<file path="src/rtl/popcount_pipe.sv">
// Pipelined population counter with per-frame running total.
//
// Each input beat is reduced to a bit count. Mode 0 counts ones and mode 1 counts zeros; the mode
// is sampled with the beat. The count comes from a registered leaf stage followed by one
// registered adder-tree level per stage. A final stage adds each count to a saturating frame
// accumulator, which clears after the beat that closes the frame.
//
// Parameters:
//   WIDTH  input word width (WIDTH/LEAF must be a power of two)
//   LEAF   bits counted per leaf group
//   ACC_W  frame accumulator width (>= CNT_W)
//
// Ports:
//   clk_i        clock, rising edge
//   rstn_i       asynchronous active-low reset
//   data_val_i   input beat valid
//   data_rdy_o   input beat accepted this cycle (equals pipeline enable)
//   data_i       input word
//   data_last_i  beat closes the current frame
//   mode_i       0 = count ones, 1 = count zeros
//   data_val_o   output beat valid
//   data_rdy_i   downstream accepts output beat
//   data_o       per-beat count
//   sum_o        frame total including this beat, saturating
//   last_o       this beat closes its frame
//   sat_o        frame total saturated at or before this beat
module popcount_pipe #(
   parameter int unsigned WIDTH = 32,
   parameter int unsigned LEAF  = 4,
   parameter int unsigned ACC_W = 16,
   localparam int unsigned CNT_W = $clog2(WIDTH + 1),
   localparam int unsigned NLVL  = $clog2(WIDTH / LEAF)
) (
   input  logic             clk_i,
   input  logic             rstn_i,
   input  logic             data_val_i,
   output logic             data_rdy_o,
   input  logic [WIDTH-1:0] data_i,
   input  logic             data_last_i,
   input  logic             mode_i,
   output logic             data_val_o,
   input  logic             data_rdy_i,
   output logic [CNT_W-1:0] data_o,
   output logic [ACC_W-1:0] sum_o,
   output logic             last_o,
   output logic             sat_o
);

   localparam int unsigned NLEAF = WIDTH / LEAF;

   // Whole pipeline moves in lockstep; it stalls only when the output is held by downstream.
   logic en;
   assign en         = !data_val_o || data_rdy_i;
   assign data_rdy_o = en;

   // Level 0 holds leaf counts; level l holds NLEAF >> l partial sums.
   for (genvar l = 0; l <= NLVL; l++) begin : g_lvl
      localparam int unsigned N = NLEAF >> l;
      logic [CNT_W-1:0] cnt_q [N];
      logic             val_q;
      logic             last_q;

      if (l == 0) begin : g_leaf
         logic [WIDTH-1:0] word;
         logic [CNT_W-1:0] cnt_d [N];

         // Mode is folded into the leaf counts here, so it need not travel down the tree.
         always_comb begin
            word = mode_i ? ~data_i : data_i;
            for (int i = 0; i < N; i++) begin
               cnt_d[i] = '0;
               for (int b = 0; b < LEAF; b++) begin
                  cnt_d[i] = cnt_d[i] + CNT_W'(word[i*LEAF+b]);
               end
            end
         end

         always_ff @(posedge clk_i or negedge rstn_i) begin
            if (!rstn_i) begin
               val_q  <= 1'b0;
               last_q <= 1'b0;
               for (int i = 0; i < N; i++) cnt_q[i] <= '0;
            end else if (en) begin
               val_q  <= data_val_i;
               last_q <= data_last_i;
               cnt_q  <= cnt_d;
            end
         end
      end else begin : g_add
         always_ff @(posedge clk_i or negedge rstn_i) begin
            if (!rstn_i) begin
               val_q  <= 1'b0;
               last_q <= 1'b0;
               for (int i = 0; i < N; i++) cnt_q[i] <= '0;
            end else if (en) begin
               val_q  <= g_lvl[l-1].val_q;
               last_q <= g_lvl[l-1].last_q;
               for (int i = 0; i < N; i++) begin
                  cnt_q[i] <= g_lvl[l-1].cnt_q[2*i] + g_lvl[l-1].cnt_q[2*i+1];
               end
            end
         end
      end
   end

   logic [CNT_W-1:0] top_cnt;
   logic             top_val;
   logic             top_last;
   assign top_cnt  = g_lvl[NLVL].cnt_q[0];
   assign top_val  = g_lvl[NLVL].val_q;
   assign top_last = g_lvl[NLVL].last_q;

   // Frame accumulator: acc_q/sat_q carry the total of the frame in progress.
   logic [ACC_W-1:0] acc_q;
   logic             sat_q;
   logic [ACC_W:0]   sum_full;
   logic             ovf;
   logic [ACC_W-1:0] sum_d;
   logic             sat_d;

   always_comb begin
      sum_full = {1'b0, acc_q} + (ACC_W + 1)'(top_cnt);
      ovf      = sum_full[ACC_W];
      sum_d    = ovf ? '1 : sum_full[ACC_W-1:0];
      sat_d    = sat_q || ovf;
   end

   always_ff @(posedge clk_i or negedge rstn_i) begin
      if (!rstn_i) begin
         data_val_o <= 1'b0;
         data_o     <= '0;
         sum_o      <= '0;
         last_o     <= 1'b0;
         sat_o      <= 1'b0;
         acc_q      <= '0;
         sat_q      <= 1'b0;
      end else if (en) begin
         data_val_o <= top_val;
         if (top_val) begin
            data_o <= top_cnt;
            sum_o  <= sum_d;
            last_o <= top_last;
            sat_o  <= sat_d;
            // A closing beat leaves the accumulator empty for the next frame.
            acc_q  <= top_last ? '0 : sum_d;
            sat_q  <= top_last ? 1'b0 : sat_d;
         end
      end
   end

endmodule

</file>
<file path="config.mk">
export PLATFORM = asap7
export DESIGN_NAME = popcount_pipe
export DESIGN_NICKNAME = d
export VERILOG_FILES = /design/src/rtl/popcount_pipe.sv
export SDC_FILE = /design/constraint.sdc
export NUM_CORES = 1
export LEC_CHECK = 0
export BUFFER_PORTS_ARGS = -buffer_cell BUFx2_ASAP7_75t_R
export CORE_MARGIN = 1
export CORE_UTILIZATION = 63
export CORNER = WC
export DETAILED_ROUTE_END_ITERATION = 8
export GPL_TIMING_DRIVEN = 0
export PLACE_DENSITY = 0.85
export SYNTH_ARGS = -nofsm -noshare
export SYNTH_HDL_FRONTEND = slang
export SYNTH_SLANG_ARGS = --single-unit
</file>
<file path="constraint.sdc">
# times in ps, capacitances in fF
create_clock -name clk_i -period 1130 [get_ports clk_i]
set_clock_uncertainty 5 [all_clocks]
set_input_delay 113 -clock clk_i [delete_from_list [all_inputs] [get_ports clk_i]]
set_output_delay 113 -clock clk_i [all_outputs]
set_load 0.5 [all_outputs]
</file>
; ---- Word level (Yosys, flattened, before mapping)
; Index checks and enable logic that the tools add are counted.
[classes]
reduce_logical = 4
bitwise_logic = 1
addsub = 32
n_mux = 4
[ops]
columns = cell, count
row1 = 6-bit adder, 7
row2 = 3-bit by 1-bit adder with 4-bit output, 8
row3 = 16-bit two-way mux, 2
row4 = 32-bit two-way mux, 1
row5 = 32-bit NOT, 1
row6 = 2-bit by 1-bit adder with 3-bit output, 8
row7 = 16-bit by 6-bit adder with 17-bit output, 1
row8 = 1-bit by 1-bit adder with 2-bit output, 8
row9 = 1-bit logical OR, 2
row10 = 2-bit AND reduction, 1
row11 = 1-bit logical NOT, 1
row12 = 1-bit two-way mux, 1
[totals]
output_inout_bits = 26
in_bits = 38
wordCells = 71
register_bits = 140

; ---- Longest topological paths before layout
; Gate-level depths: netlist of run 1.
[depth]
depth_word = 5
mapped_depth = 13
depth_no_buf = 9

; ---- Worst setup path before layout of run 1
; OpenSTA, ideal clock, no wires.
[synth_timing]
path_type = reg-to-reg
startpoint = register g_lvl[3].cnt_q[0] in the netlist's numbering
endpoint = register acc_q[11]
setup_slack_ps = 485.9
required_ps = 1114.1
t_arrival_ps = 628.2
path_buffers = 4
path_stages_with_launch = 14
synth_period_minus_slack_ps = 644.1
setup_time_ps = 10.9
path_cell_list = DFFASRHQNx1 BUFx4f OR2x2 BUFx2 FAx1 INVx1 MAJx2 MAJx2 OA21x2 BUFx6f OR3x1 OR3x1 OA211x2 BUFx3
[synth_via]
elab_chain_len = 3
[synth_rtl]
columns = item, line_no
row1 = "start, declared", 59  ; logic [CNT_W-1:0] cnt_q [N];
row2 = "start signal, assigned by index", 99  ; cnt_q[i] <= g_lvl[l-1].cnt_q[2*i] + g_lvl[l-1].cnt_q[2*i+1];
row3 = 16-bit by 6-bit adder with 17-bit output, 122  ; sum_full = {1'b0, acc_q} + (ACC_W + 1)'(top_cnt);
row4 = 16-bit two-way mux, 124  ; sum_d = ovf ? '1 : sum_full[ACC_W-1:0];
row5 = 16-bit two-way mux, 145  ; acc_q <= top_last ? '0 : sum_d;
row6 = "end signal, assigned", 145
row7 = "end, declared", 114  ; logic [ACC_W-1:0] acc_q;
; Every way passes these cells.
; A chain may end at the register's enable or synchronous reset.

; ---- Worst setup path in the final report of run 1
; Ends and elaborated chain as after synthesis.

==> metrics, run 1 <==
Cell Chain, Critical Path BUFx4f, OR2x2, BUFx2, FAx1, INVx1, MAJx2, MAJx2, OA21x2, BUFx6f, OR3x1, OR3x1, OA211x2, BUFx3; simple-gate portion of the synthesized area 0.150; post-synth top area share 0.437; FF-to-FF setup slack about 460 ps; Placed Cells 878; Routed Wire Length about 1500 um; RSZ-0062 raised after global routing false; largest family of logic cells by synthesized area compound AO/OA/AOI/OAI gates; XOR/XNOR Fraction of Synth Area 0.0750; Setup-failing EPs final 0; Critical Path Source Type flop; Routed Antenna Nets 0; io pins 64; Vias/cell approximately 6.6; # nets final roughly 860; CTS Buf Count 9; period utilisation layout 0.596; Synth cell types 37; clock sink total around 110; largest cells by area after synthesis DFFASRHQNx1 44%, OA21x2 4.7%, FAx1 4.2%, XNOR2x2 4.2%, NAND2x1 4.0%; grt total ovfl 0; Synth area leader DFFASRHQNx1; max frequency about 1500 MHz; FF+latch count, synth about 110; Mean Syn Cell Area ~0.15 um2; share of layout cells above drive strength 1 0.336; total die area between 150 and 200 um2; r2r endpoint acc_q[11]; WS Path Type flop to flop; R2R cell count 13; Clock Latency Late Sink 96 ps; TNS Setup 0 ps; DIE WIDTH 14.1 um; count of final max-slew check failures 0; number of port buffers 63; Max Cap Viol 0; post-synthesis compound-gate area fraction 0.202; Clock transition at path regs roughly 44 ps; type of the worst min-delay path input port to asynchronous set/reset pin; DRT iter0 DRCs 83; Hold Violations, Final 0; Die H around 14 um; relative slew slack 0.601; Pleak slightly above 900 nW; Worst Path Required roughly 1200 ps; largest net degree at the start of global routing 51; slowest stage delay, CP roughly 97 ps; Filler cells about 710; H-tree depth 3; Max FO, Critical Path 10; Post-Syn Area approximately 92 um2; hold buffer count at CTS 0; post-synthesis sequential area ratio 0.437; ANT cells 0; Residual DRC 0; Final Core Density 0.741; Max VDD drop 0.00124 V; core area 143 um2; GPL Wtd Cong between 0.5 and 0.6; Crit-path slowest cell DFFASRHQNx1; worst r2r src g_lvl[3].cnt_q[0]; Post-Layout Cell Count a little under 900; WP data arrival 763 ps; PwrDens approximately 4200 nW/um2; DR pass1 iterations 3; Wirelength per Cell approximately 1.6 um; Synth Warn # 1; hpwl dp 1180 um; via count between 5000 and 6000; CTS tree done; gr usage total 0.0969; Top FF cell, synth DFFASRHQNx1; setup bufs post-CTS 0; Critical Path End Type flop; row cnt 44; post-cts resize count 0; status finished, final reports clean; Bufs on Longest Clock Path 2; CTS Root Cell BUFx4; cell count after synthesis between 600 and 700; Synth async-reset ratio 1.00; vias in the first global route roughly 5800; Starting Density 0.643; area added between synthesis and finish 15.4%; first-pass GRT wire length around 2500 um; worst slew pin tran roughly 130 ps; Adder-Cell Fraction of Synth Area 0.0593; Final min period approximately 670 ps
==> sequential cells by signal, indices dropped and copies added, names as in the netlist <==
name,count
acc_q,16
data_o,6
data_val_o,1
g_lvl.cnt_q,56
g_lvl.last_q,4
g_lvl.val_q,4
last_o,1
sat_o,1
sat_q,1
sum_o,16
==> through the flow <==
stage	worst slack (ps)	hold slack, ps	total power, W	instance area [um2]
final	457	7.49	0.000444	106
after global routing	437	2.59	0.000463	106
after CTS	456	7.34	0.000446	106
after detailed placement	463	77.9	0.000404	104
after global placement	468	76.6	0.000398	104
after floorplan	486	74.4	0.000367	96.5
==> report_power, final <==
group | switching [W] | leakage (nW) | internal, W
clock | 0.0000271 | 25.0 | 0.0000162
combinational | 0.000116 | 648 | 0.000128
sequential | 0.0000240 | 253 | 0.000133
total | 0.000167 | 926 | 0.000277
==> final cells by class <==
type | instances | area [um2] | area share
plain buffers | 39 | 3.34 | 0.0315
flip-flops and latches | 106 | 40.2 | 0.379
multi-input cells | 391 | 44.7 | 0.422
clock inverters | 4 | 0.321 | 0.00302
inverters | 83 | 3.63 | 0.0342
repair buffers | 65 | 5.39 | 0.0509
tie cells | 106 | 4.64 | 0.0437
clock buffers | 12 | 1.24 | 0.0117
well taps | 88 | 2.57 | 0.0242
==> layout by cell type (no fill, tap or decap), types with 19 or more instances in the layout <==
cell type    instances
XOR2x2              19
OA211x2             21
INVx1               83
OR3x1               34
BUFx2               93
NAND2x1             42
XNOR2x2             24
TIEHIx1            106
OA21x2              42
AO21x1              31
NOR2x1              33
DFFASRHQNx1        106
FAx1                19
AOI21x1             31
==> cell families (layout without fill, tap and decap cells) <==
family | count (synthesis) | in the layout
AO/OA/AOI/OAI | 163 | 163
AND/OR/NAND/NOR | 154 | 154
buffers and inverters | 122 | 203
flip-flops | 106 | 106
XOR/XNOR | 43 | 43
adder cells (fa/ha/maj) | 31 | 31
other | 1 | 106
==> worst max-delay path, delay by kind of cell (launching register included) <==
kind | cells | cell delay, ps
AOI/OAI and AO/OA | 2 | 95
DFF | 1 | 97
buffers and inverters | 5 | 172
and+or+nand+nor | 3 | 162
adders and majority gates | 3 | 137
==> cells in the mapped netlist (2+ instances only) <==
master and n:
AOI221x1 2, OA211x2 21, BUFx4f 2, OR2x2 5, DFFASRHQNx1 106, OA22x2 4
OR3x1 34, NOR2x1 33, XOR2x2 19, BUFx2 29, AO21x1 31, NAND2x1 42
FAx1 19, BUFx3 3, BUFx6f 5, OA21x2 42, AOI22x1 8, AND2x2 16
XNOR2x2 24, MAJx2 12, OAI21x1 8, AOI21x1 31, AO22x1 8, OAI22x1 2
AND3x1 12, OR2x4 2, INVx1 83, AO31x2 2, OR4x1 6, AO32x1 2
==> how the worst max path moves through the flow <==
stage                                 start         to  slack [ps]  depth (start not counted)
after global routing      g_lvl[3].cnt_q[0]  acc_q[11]         437                         13
final                     g_lvl[3].cnt_q[0]  acc_q[11]         457                         13
after detailed placement  g_lvl[3].cnt_q[0]  acc_q[11]         463                         13
after global placement    g_lvl[3].cnt_q[0]  acc_q[11]         468                         13
after CTS                 g_lvl[3].cnt_q[0]  acc_q[11]         456                         13
after floorplan           g_lvl[3].cnt_q[0]  acc_q[11]         486                         13
==> routing by layer <==
layer | part of all wire | global-route usage | routed length (um) | vias up
M3 | 0.57 | 0.225 | 838 | 279
M7 | 0 | 0 | 0 | -
M4 | 0.089 | 0.0227 | 131 | 34
M2 | 0.32 | 0.194 | 472 | 3292
M1 | - | - | - | 2253
M6 | 0 | 0 | 0 | 0
M5 | 0.022 | 0.0264 | 32 | 0
No activity file was read; power rests on OpenSTA's default activity.
==> inputs of run 2 (changes only) <==
--- a/config.mk
+++ b/config.mk
@@ -7,11 +7,11 @@
 export LEC_CHECK = 0
 export BUFFER_PORTS_ARGS = -buffer_cell BUFx2_ASAP7_75t_R
 export CORE_MARGIN = 1
-export CORE_UTILIZATION = 63
+export CORE_UTILIZATION = 60
 export CORNER = WC
 export DETAILED_ROUTE_END_ITERATION = 8
 export GPL_TIMING_DRIVEN = 0
-export PLACE_DENSITY = 0.85
+export PLACE_DENSITY = 0.82
 export SYNTH_ARGS = -nofsm -noshare
 export SYNTH_HDL_FRONTEND = slang
 export SYNTH_SLANG_ARGS = --single-unit
==> constraint.sdc (replaced) <==
# times in ps, capacitances in fF
create_clock -name clk_i -period 710 [get_ports clk_i]
set_clock_uncertainty 5 [all_clocks]
set_input_delay 71 -clock clk_i [delete_from_list [all_inputs] [get_ports clk_i]]
set_output_delay 71 -clock clk_i [all_outputs]
set_load 0.5 [all_outputs]
==> run 2 against run 1 <==
Sequential share of layout area down 0.26 points; highest routed layer unchanged; cell count up 0.67%; via count up 1.8%; combinational power up 60%; non-clock buffer count up 4; register-to-register slack worse by 420 ps; first-iteration DRC count up 67%; sequential power up 59%.
==> metrics, run 2 (synthesis results as in run 1) <==
CTS tree done; row cnt 45 (+2.3%); io pins 64 (unchanged); Max FO, Critical Path 10 (unchanged); Routed Wire Length 1550 um (+4.9%); worst slew pin tran 164 ps (+36.8 ps); Residual DRC 0 (unchanged); type of the worst min-delay path input port to asynchronous set/reset pin; R2R cell count 13 (unchanged); DIE WIDTH 14.4 um (+2.1%); WL M4 125 um (-4.6%); Placed Area 104 um2 (about the same); Wirelength per Cell 1.72 um (+4.2%); RSZ-0062 raised after global routing false; grt total ovfl 0 (unchanged); FF-to-FF setup slack 33 ps (-424 ps); Max Cap Viol 0 (unchanged); number of port buffers 63 (unchanged); Clock Latency Late Sink 99 ps (+2 ps); most frequent cells in the layout 106 x DFFASRHQNx1, 106 x TIEHIx1, 95 x BUFx2, 83 x INVx1; vias in the first global route 5894 (+2.3%); Top reg by flops g_lvl.cnt_q; Routed Antenna Nets 0 (unchanged); relative slew slack 0.486 (-0.115); count of final max-slew check failures 0 (unchanged); crit path from g_lvl[3].cnt_q[0]; share of layout cells above drive strength 1 0.340 (+0.00328); clock sink total 106 (unchanged); Bufs on Longest Clock Path 2 (unchanged); Clock transition at path regs 46 ps (+2 ps); GPL Wtd Cong 0.530 (-1.8%); Starting Density 0.615 (-0.0281); Critical Path Source Type flop; core area 150 um2 (+4.6%); Finished Cell Area 107 um2 (+0.70%); WP data arrival 768 ps (+5 ps); via count 5964 (+1.8%); Die H 14.4 um (+2.1%); uppermost layer routed M5; Cell Chain, Critical Path BUFx4f, OR2x2, BUFx2, FAx1, INVx1, MAJx2, MAJx2, OA21x2, BUFx6f, OR3x1, OR3x1, OA211x2, BUFx3; worst r2r src g_lvl[3].cnt_q[0]; DRT iter0 DRCs 139 (+67%); area added between synthesis and finish 16.2%; post-cts resize count 0 (unchanged); hpwl dp 1230 um (+4.1%); Pleak 934 nW (+0.90%); PwrDens 6750 nW/um2 (+61%); slowest stage delay, CP 98 ps (about the same); r2r endpoint acc_q[11]; largest registers g_lvl.cnt_q (56), acc_q (16), sum_o (16); CTS Buf Count 9 (unchanged); TNS Setup 0 ps (unchanged); # nets final 862 (+0.47%); first-pass GRT wire length 2640 um (+5.0%); max reg flops 56 (unchanged); M3 Wirelength 889 um (+6.1%); register area 40.2 um2 (unchanged); Crit-path slowest cell DFFASRHQNx1; H-tree depth 3 (unchanged); largest net degree at the start of global routing 45 (-12%); Setup-failing EPs final 0 (unchanged); DR pass1 iterations 4 (+1); WS Path Type flop to flop; Final min period 677 ps (+3.75 ps); total die area 207 um2 (+4.3%); Final Total Pwr 0.000721 W (+62%); gr usage total 0.0959 (-0.000968); multi-input gate area in the final layout 44.7 um2 (unchanged); period utilisation layout 0.954 (+0.358); Max VDD drop 0.00228 V (+84%); crit path capture acc_q[11]; Vias/cell 6.63 (+1.1%); Filler cells 755 (+5.9%); Hold Violations, Final 0 (unchanged); ANT cells 0 (unchanged); CTS Root Cell BUFx4; max frequency 1480 MHz (-0.55%); status finished, final reports clean; M2 wire length 493 um (+4.4%); Worst Path Required 801 ps (-418 ps); Critical Path End Type flop
-- run 2: cell types whose count changed in the layout (fill, tap and decap cells not counted) --
cell          delta
BUFx24           -1
INVx3            -1
BUFx10           +2
CKINVDCx5p33     +1
BUFx16f          +1
BUFx2            +2
-- run 2: what timing repair did --
item	4_1_cts	5_1_grt
hold buffers	4	0
endpoints found under the hold margin	27	0
setup buffers	0	0
-- run 2: worst max-delay path: cells and delay by family (launching register included) --
family,cells,cell delay (ps)
buf+inv,5,170
simple gates,3,163
compound gates,2,96
flops,1,98
fa+ha+maj,3,140
-- run 2: layout make-up --
cell class              count  share of cell area
multi-input cells         391               0.419
flip-flops and latches    106               0.376
repair buffers             69              0.0522
tie cells                 106              0.0434
inverters                  83              0.0340
plain buffers              39              0.0313
well taps                  90              0.0246
clock buffers              12              0.0141
clock inverters             4             0.00532
-- run 2: report_power, final --
group	total [W]	leakage, nW	internal [W]	switching, W
logic	0.000391	649	0.000203	0.000187
clock network	0.0000791	32.4	0.0000334	0.0000457
registers	0.000250	253	0.000212	0.0000384
-- run 2: layer usage --
layer  global-route usage  vias to the layer above
M1                      -                     2262
M2                  0.193                     3354
M3                  0.222                      311
M4                 0.0186                       37
M5                 0.0304                        0
M6                      0                        0
M7                      0                        -
-- run 2: how the worst min path moves through the flow --
stage,cells past startpoint,to
2_1_floorplan,0,acc_q[0]
3_3_place_gp,1,g_lvl[3].val_q
3_5_place_dp,1,g_lvl[2].val_q
4_1_cts,3,acc_q[14]
5_1_grt,3,acc_q[14]
6_report,3,acc_q[14]
-- run 2: per-stage QoR --
step | cells | util | hold WS, ps | worst slack [ps]
finish | 900 | 0.714 | 8.65 | 32.8
global route | 900 | 0.714 | 0.685 | 17.1
CTS | 900 | 0.714 | 7.73 | 34.5
detailed placement | 880 | 0.698 | 78.0 | 42.5
global placement | 878 | 0.693 | 76.4 | 48.2
floorplan | 725 | - | 37.8 | 65.9
==> inputs of run 3 (changes only) <==
--- a/config.mk
+++ b/config.mk
@@ -7,11 +7,11 @@
 export LEC_CHECK = 0
 export BUFFER_PORTS_ARGS = -buffer_cell BUFx2_ASAP7_75t_R
 export CORE_MARGIN = 1
-export CORE_UTILIZATION = 60
+export CORE_UTILIZATION = 54
 export CORNER = WC
 export DETAILED_ROUTE_END_ITERATION = 8
 export GPL_TIMING_DRIVEN = 0
-export PLACE_DENSITY = 0.82
+export PLACE_DENSITY = 0.78
 export SYNTH_ARGS = -nofsm -noshare
 export SYNTH_HDL_FRONTEND = slang
 export SYNTH_SLANG_ARGS = --single-unit
==> constraint.sdc (replaced) <==
# times in ps, capacitances in fF
create_clock -name clk_i -period 550 [get_ports clk_i]
set_clock_uncertainty 5 [all_clocks]
set_input_delay 55 -clock clk_i [delete_from_list [all_inputs] [get_ports clk_i]]
set_output_delay 55 -clock clk_i [all_outputs]
set_load 0.5 [all_outputs]
==> run 3 against run 2 <==
The flow now finishes with violations (setup timing); power is 30% higher; non-clock buffer count is 15 higher; worst setup slack worse by 52 ps; core utilization is 7.2 points lower; clock power is 13% higher; wire length stayed put; first-iteration DRC count is 9.4% higher; cell count is 2.4% higher; register-to-register slack worse by 52 ps; flip-flop and latch count stayed put; critical path depth is 2 lower.
==> metrics, run 3 (synthesis results as in run 1) <==
Wirelength per Cell 1.68 um (-2.4%); Min Hold Slack 10.1 ps (+1.45 ps); failing checks setup timing; clock sink total 106 (unchanged); DRT iter0 DRCs 152 (+9.4%); Critical Path Source Type flop; Critical Path End Type flop; pre-CTS WS -95.7 ps (-138 ps); status complete, but fails checks; Die H 15.0 um (+4.7%); Filler cells 894 (+18%); Clk network pwr share 0.095 (-0.015); post-layout worst setup margin -19.7 ps (-52.4 ps); max frequency 1760 MHz (+19%); worst r2r src g_lvl[3].cnt_q[0]; Clock transition at path regs 47 ps (about the same); Bufs on Longest Clock Path 2 (unchanged); Cell Chain, Critical Path OR2x6, FAx1, INVx1, MAJx2, MAJx2, OA21x2, BUFx6f, BUFx6f, OR4x1, OA21x2, NOR2x1; RSZ-0062 raised after global routing true; relative slew slack 0.473 (-0.0126); share of layout cells above drive strength 1 0.354 (+0.0140); slowest stage delay, CP 111 ps (+13 ps); Worst Path Required 613 ps (-188 ps); max reg flops 56 (unchanged); Starting Density 0.545 (-0.0695); sequential power share 0.345 (-0.003); WS Path Type flop to flop; M3 Wirelength 877 um (-1.3%); hpwl dp 1210 um (-1.7%); Placed Cells 886 (+0.68%); Pleak 968 nW (+3.6%); total die area 226 um2 (+9.5%); R2R cell count 11 (-2); area added between synthesis and finish 17.8%; Routed Wire Length 1550 um (unchanged); grt total ovfl 0 (unchanged); ANT cells 0 (unchanged); hold depth 3; largest registers g_lvl.cnt_q (56), acc_q (16), sum_o (16); hold path start mode_i; PwrDens 8630 nW/um2 (+28%); via count 5944 (-0.34%); type of the worst min-delay path input port to flop; Vias/cell 6.45 (-2.7%); WL M4 104 um (-17%); Post-Layout Cell Count 922 (+2.4%); crit path from g_lvl[3].cnt_q[0]; DR pass1 iterations 4 (unchanged); WP data arrival 633 ps (-135 ps); Max Cap Viol 0 (unchanged); Net Switching 0.000355 W (+31%); CTS Root Cell BUFx4; number of port buffers 63 (unchanged); worst slew pin tran 168 ps (+4.02 ps); M2 wire length 531 um (+7.7%); Residual DRC 0 (unchanged); # nets final 878 (+1.9%); row cnt 48 (+6.7%); period utilisation layout 1.04 (+0.0819); io pins 64 (unchanged); core area 169 um2 (+13%); Setup-failing EPs final 11 (+11); TNS Setup -116 ps (-116 ps); Final min period 570 ps (-108 ps); Top reg by flops g_lvl.cnt_q; DIE WIDTH 15.0 um (+4.7%); GPL Wtd Cong 0.543 (+2.5%); Max VDD drop 0.00285 V (+25%); count of final max-slew check failures 0 (unchanged); vias in the first global route 5937 (+0.73%); switching share of power 0.379 (+0.00273); gr usage total 0.0876 (-0.00830); Max FO, Critical Path 5 (-5); Clock Latency Late Sink 99 ps (about the same); Routed Antenna Nets 0 (unchanged); Pint 0.000579 W (+29%); largest net degree at the start of global routing 48 (+6.7%); CTS tree done; Crit-path slowest cell DFFASRHQNx1; most frequent cells in the layout 106 x BUFx2, 106 x DFFASRHQNx1, 106 x TIEHIx1, 83 x INVx1; H-tree depth 3 (unchanged); first-pass GRT wire length 2630 um (-0.38%); Hold Violations, Final 0 (unchanged); CTS Buf Count 9 (unchanged); combinational share of power 0.560 (+0.017)
==> run 3: cell count changes in the layout (fill, tap and decap cells not counted), moves of 2 or more <==
| cell | change |
|---|---|
| OR2x2 | -2 |
| BUFx2 | +11 |
| INVx3 | +2 |
| OR2x6 | +2 |
| BUFx6f | +5 |
| BUFx10 | -2 |
==> run 3: cell type report <==
| class | count | area, um2 | share of cell area |
|---|---|---|---|
| Buffer | 32 | 2.84 | 0.0262 |
| Clock buffer | 10 | 0.991 | 0.00915 |
| Clock inverter | 6 | 0.510 | 0.00471 |
| Inverter | 83 | 3.63 | 0.0335 |
| Multi-Input combinational cell | 392 | 45.1 | 0.417 |
| Sequential cell | 106 | 40.2 | 0.371 |
| Tap cell | 96 | 2.80 | 0.0258 |
| Tie cell | 106 | 4.64 | 0.0428 |
| Timing Repair Buffer | 91 | 7.61 | 0.0703 |
==> run 3: power by group through the flow <==
stage               clock [W]  combinational [W]  sequential, W
finish              0.0000891           0.000523       0.000322
global route        0.0000952           0.000551       0.000327
CTS                 0.0000898           0.000524       0.000323
detailed placement          0           0.000504       0.000329
global placement            0           0.000494       0.000328
floorplan                   0           0.000433       0.000322
==> run 3: through the flow <==
stage	util	power [W]	instance area, um2
floorplan	-	0.000755	96.8
global placement	0.618	0.000822	104
detailed placement	0.622	0.000834	105
CTS	0.641	0.000937	108
global route	0.642	0.000974	108
finish	0.642	0.000935	108
==> run 3: repair_timing <==
item / in CTS / in global routing
hold buffers: 6 / 1
resized for setup: 14 / 1
setup endpoints to repair: 34 / 32
gates cloned: 2 / 0
hold endpoints to repair: 26 / 1
setup buffers: 15 / 3
pin swaps: 15 / 7
==> run 3: worst max-delay path, delay by kind of cell (launching register included) <==
kind                       cells  cell delay, ps
and+or+nand+nor                3             132
AOI/OAI and AO/OA              2              85
buffers and inverters          3              81
adders and majority gates      3             125
DFF                            1             111
==> run 3: final timing paths <==
kind,end,slack (ps)
hold / removal,g_lvl[0].cnt_q[44],10
min in group asynchronous,sum_o[10],13
max in group asynchronous,g_lvl[0].cnt_q[36],435
setup reg to reg,acc_q[15],-20
setup / recovery,acc_q[15],-20
hold reg to reg,g_lvl[3].last_q,71
==> run 3: layer usage <==
| layer | GRT usage | part of all wire | vias to the layer above |
|---|---|---|---|
| M3 | 0.204 | 0.57 | 248 |
| M6 | 0 | 0 | 0 |
| M4 | 0.0188 | 0.067 | 38 |
| M2 | 0.174 | 0.34 | 3363 |
| M1 | - | - | 2295 |
| M5 | 0.0252 | 0.023 | 0 |
| M7 | 0 | 0 | - |
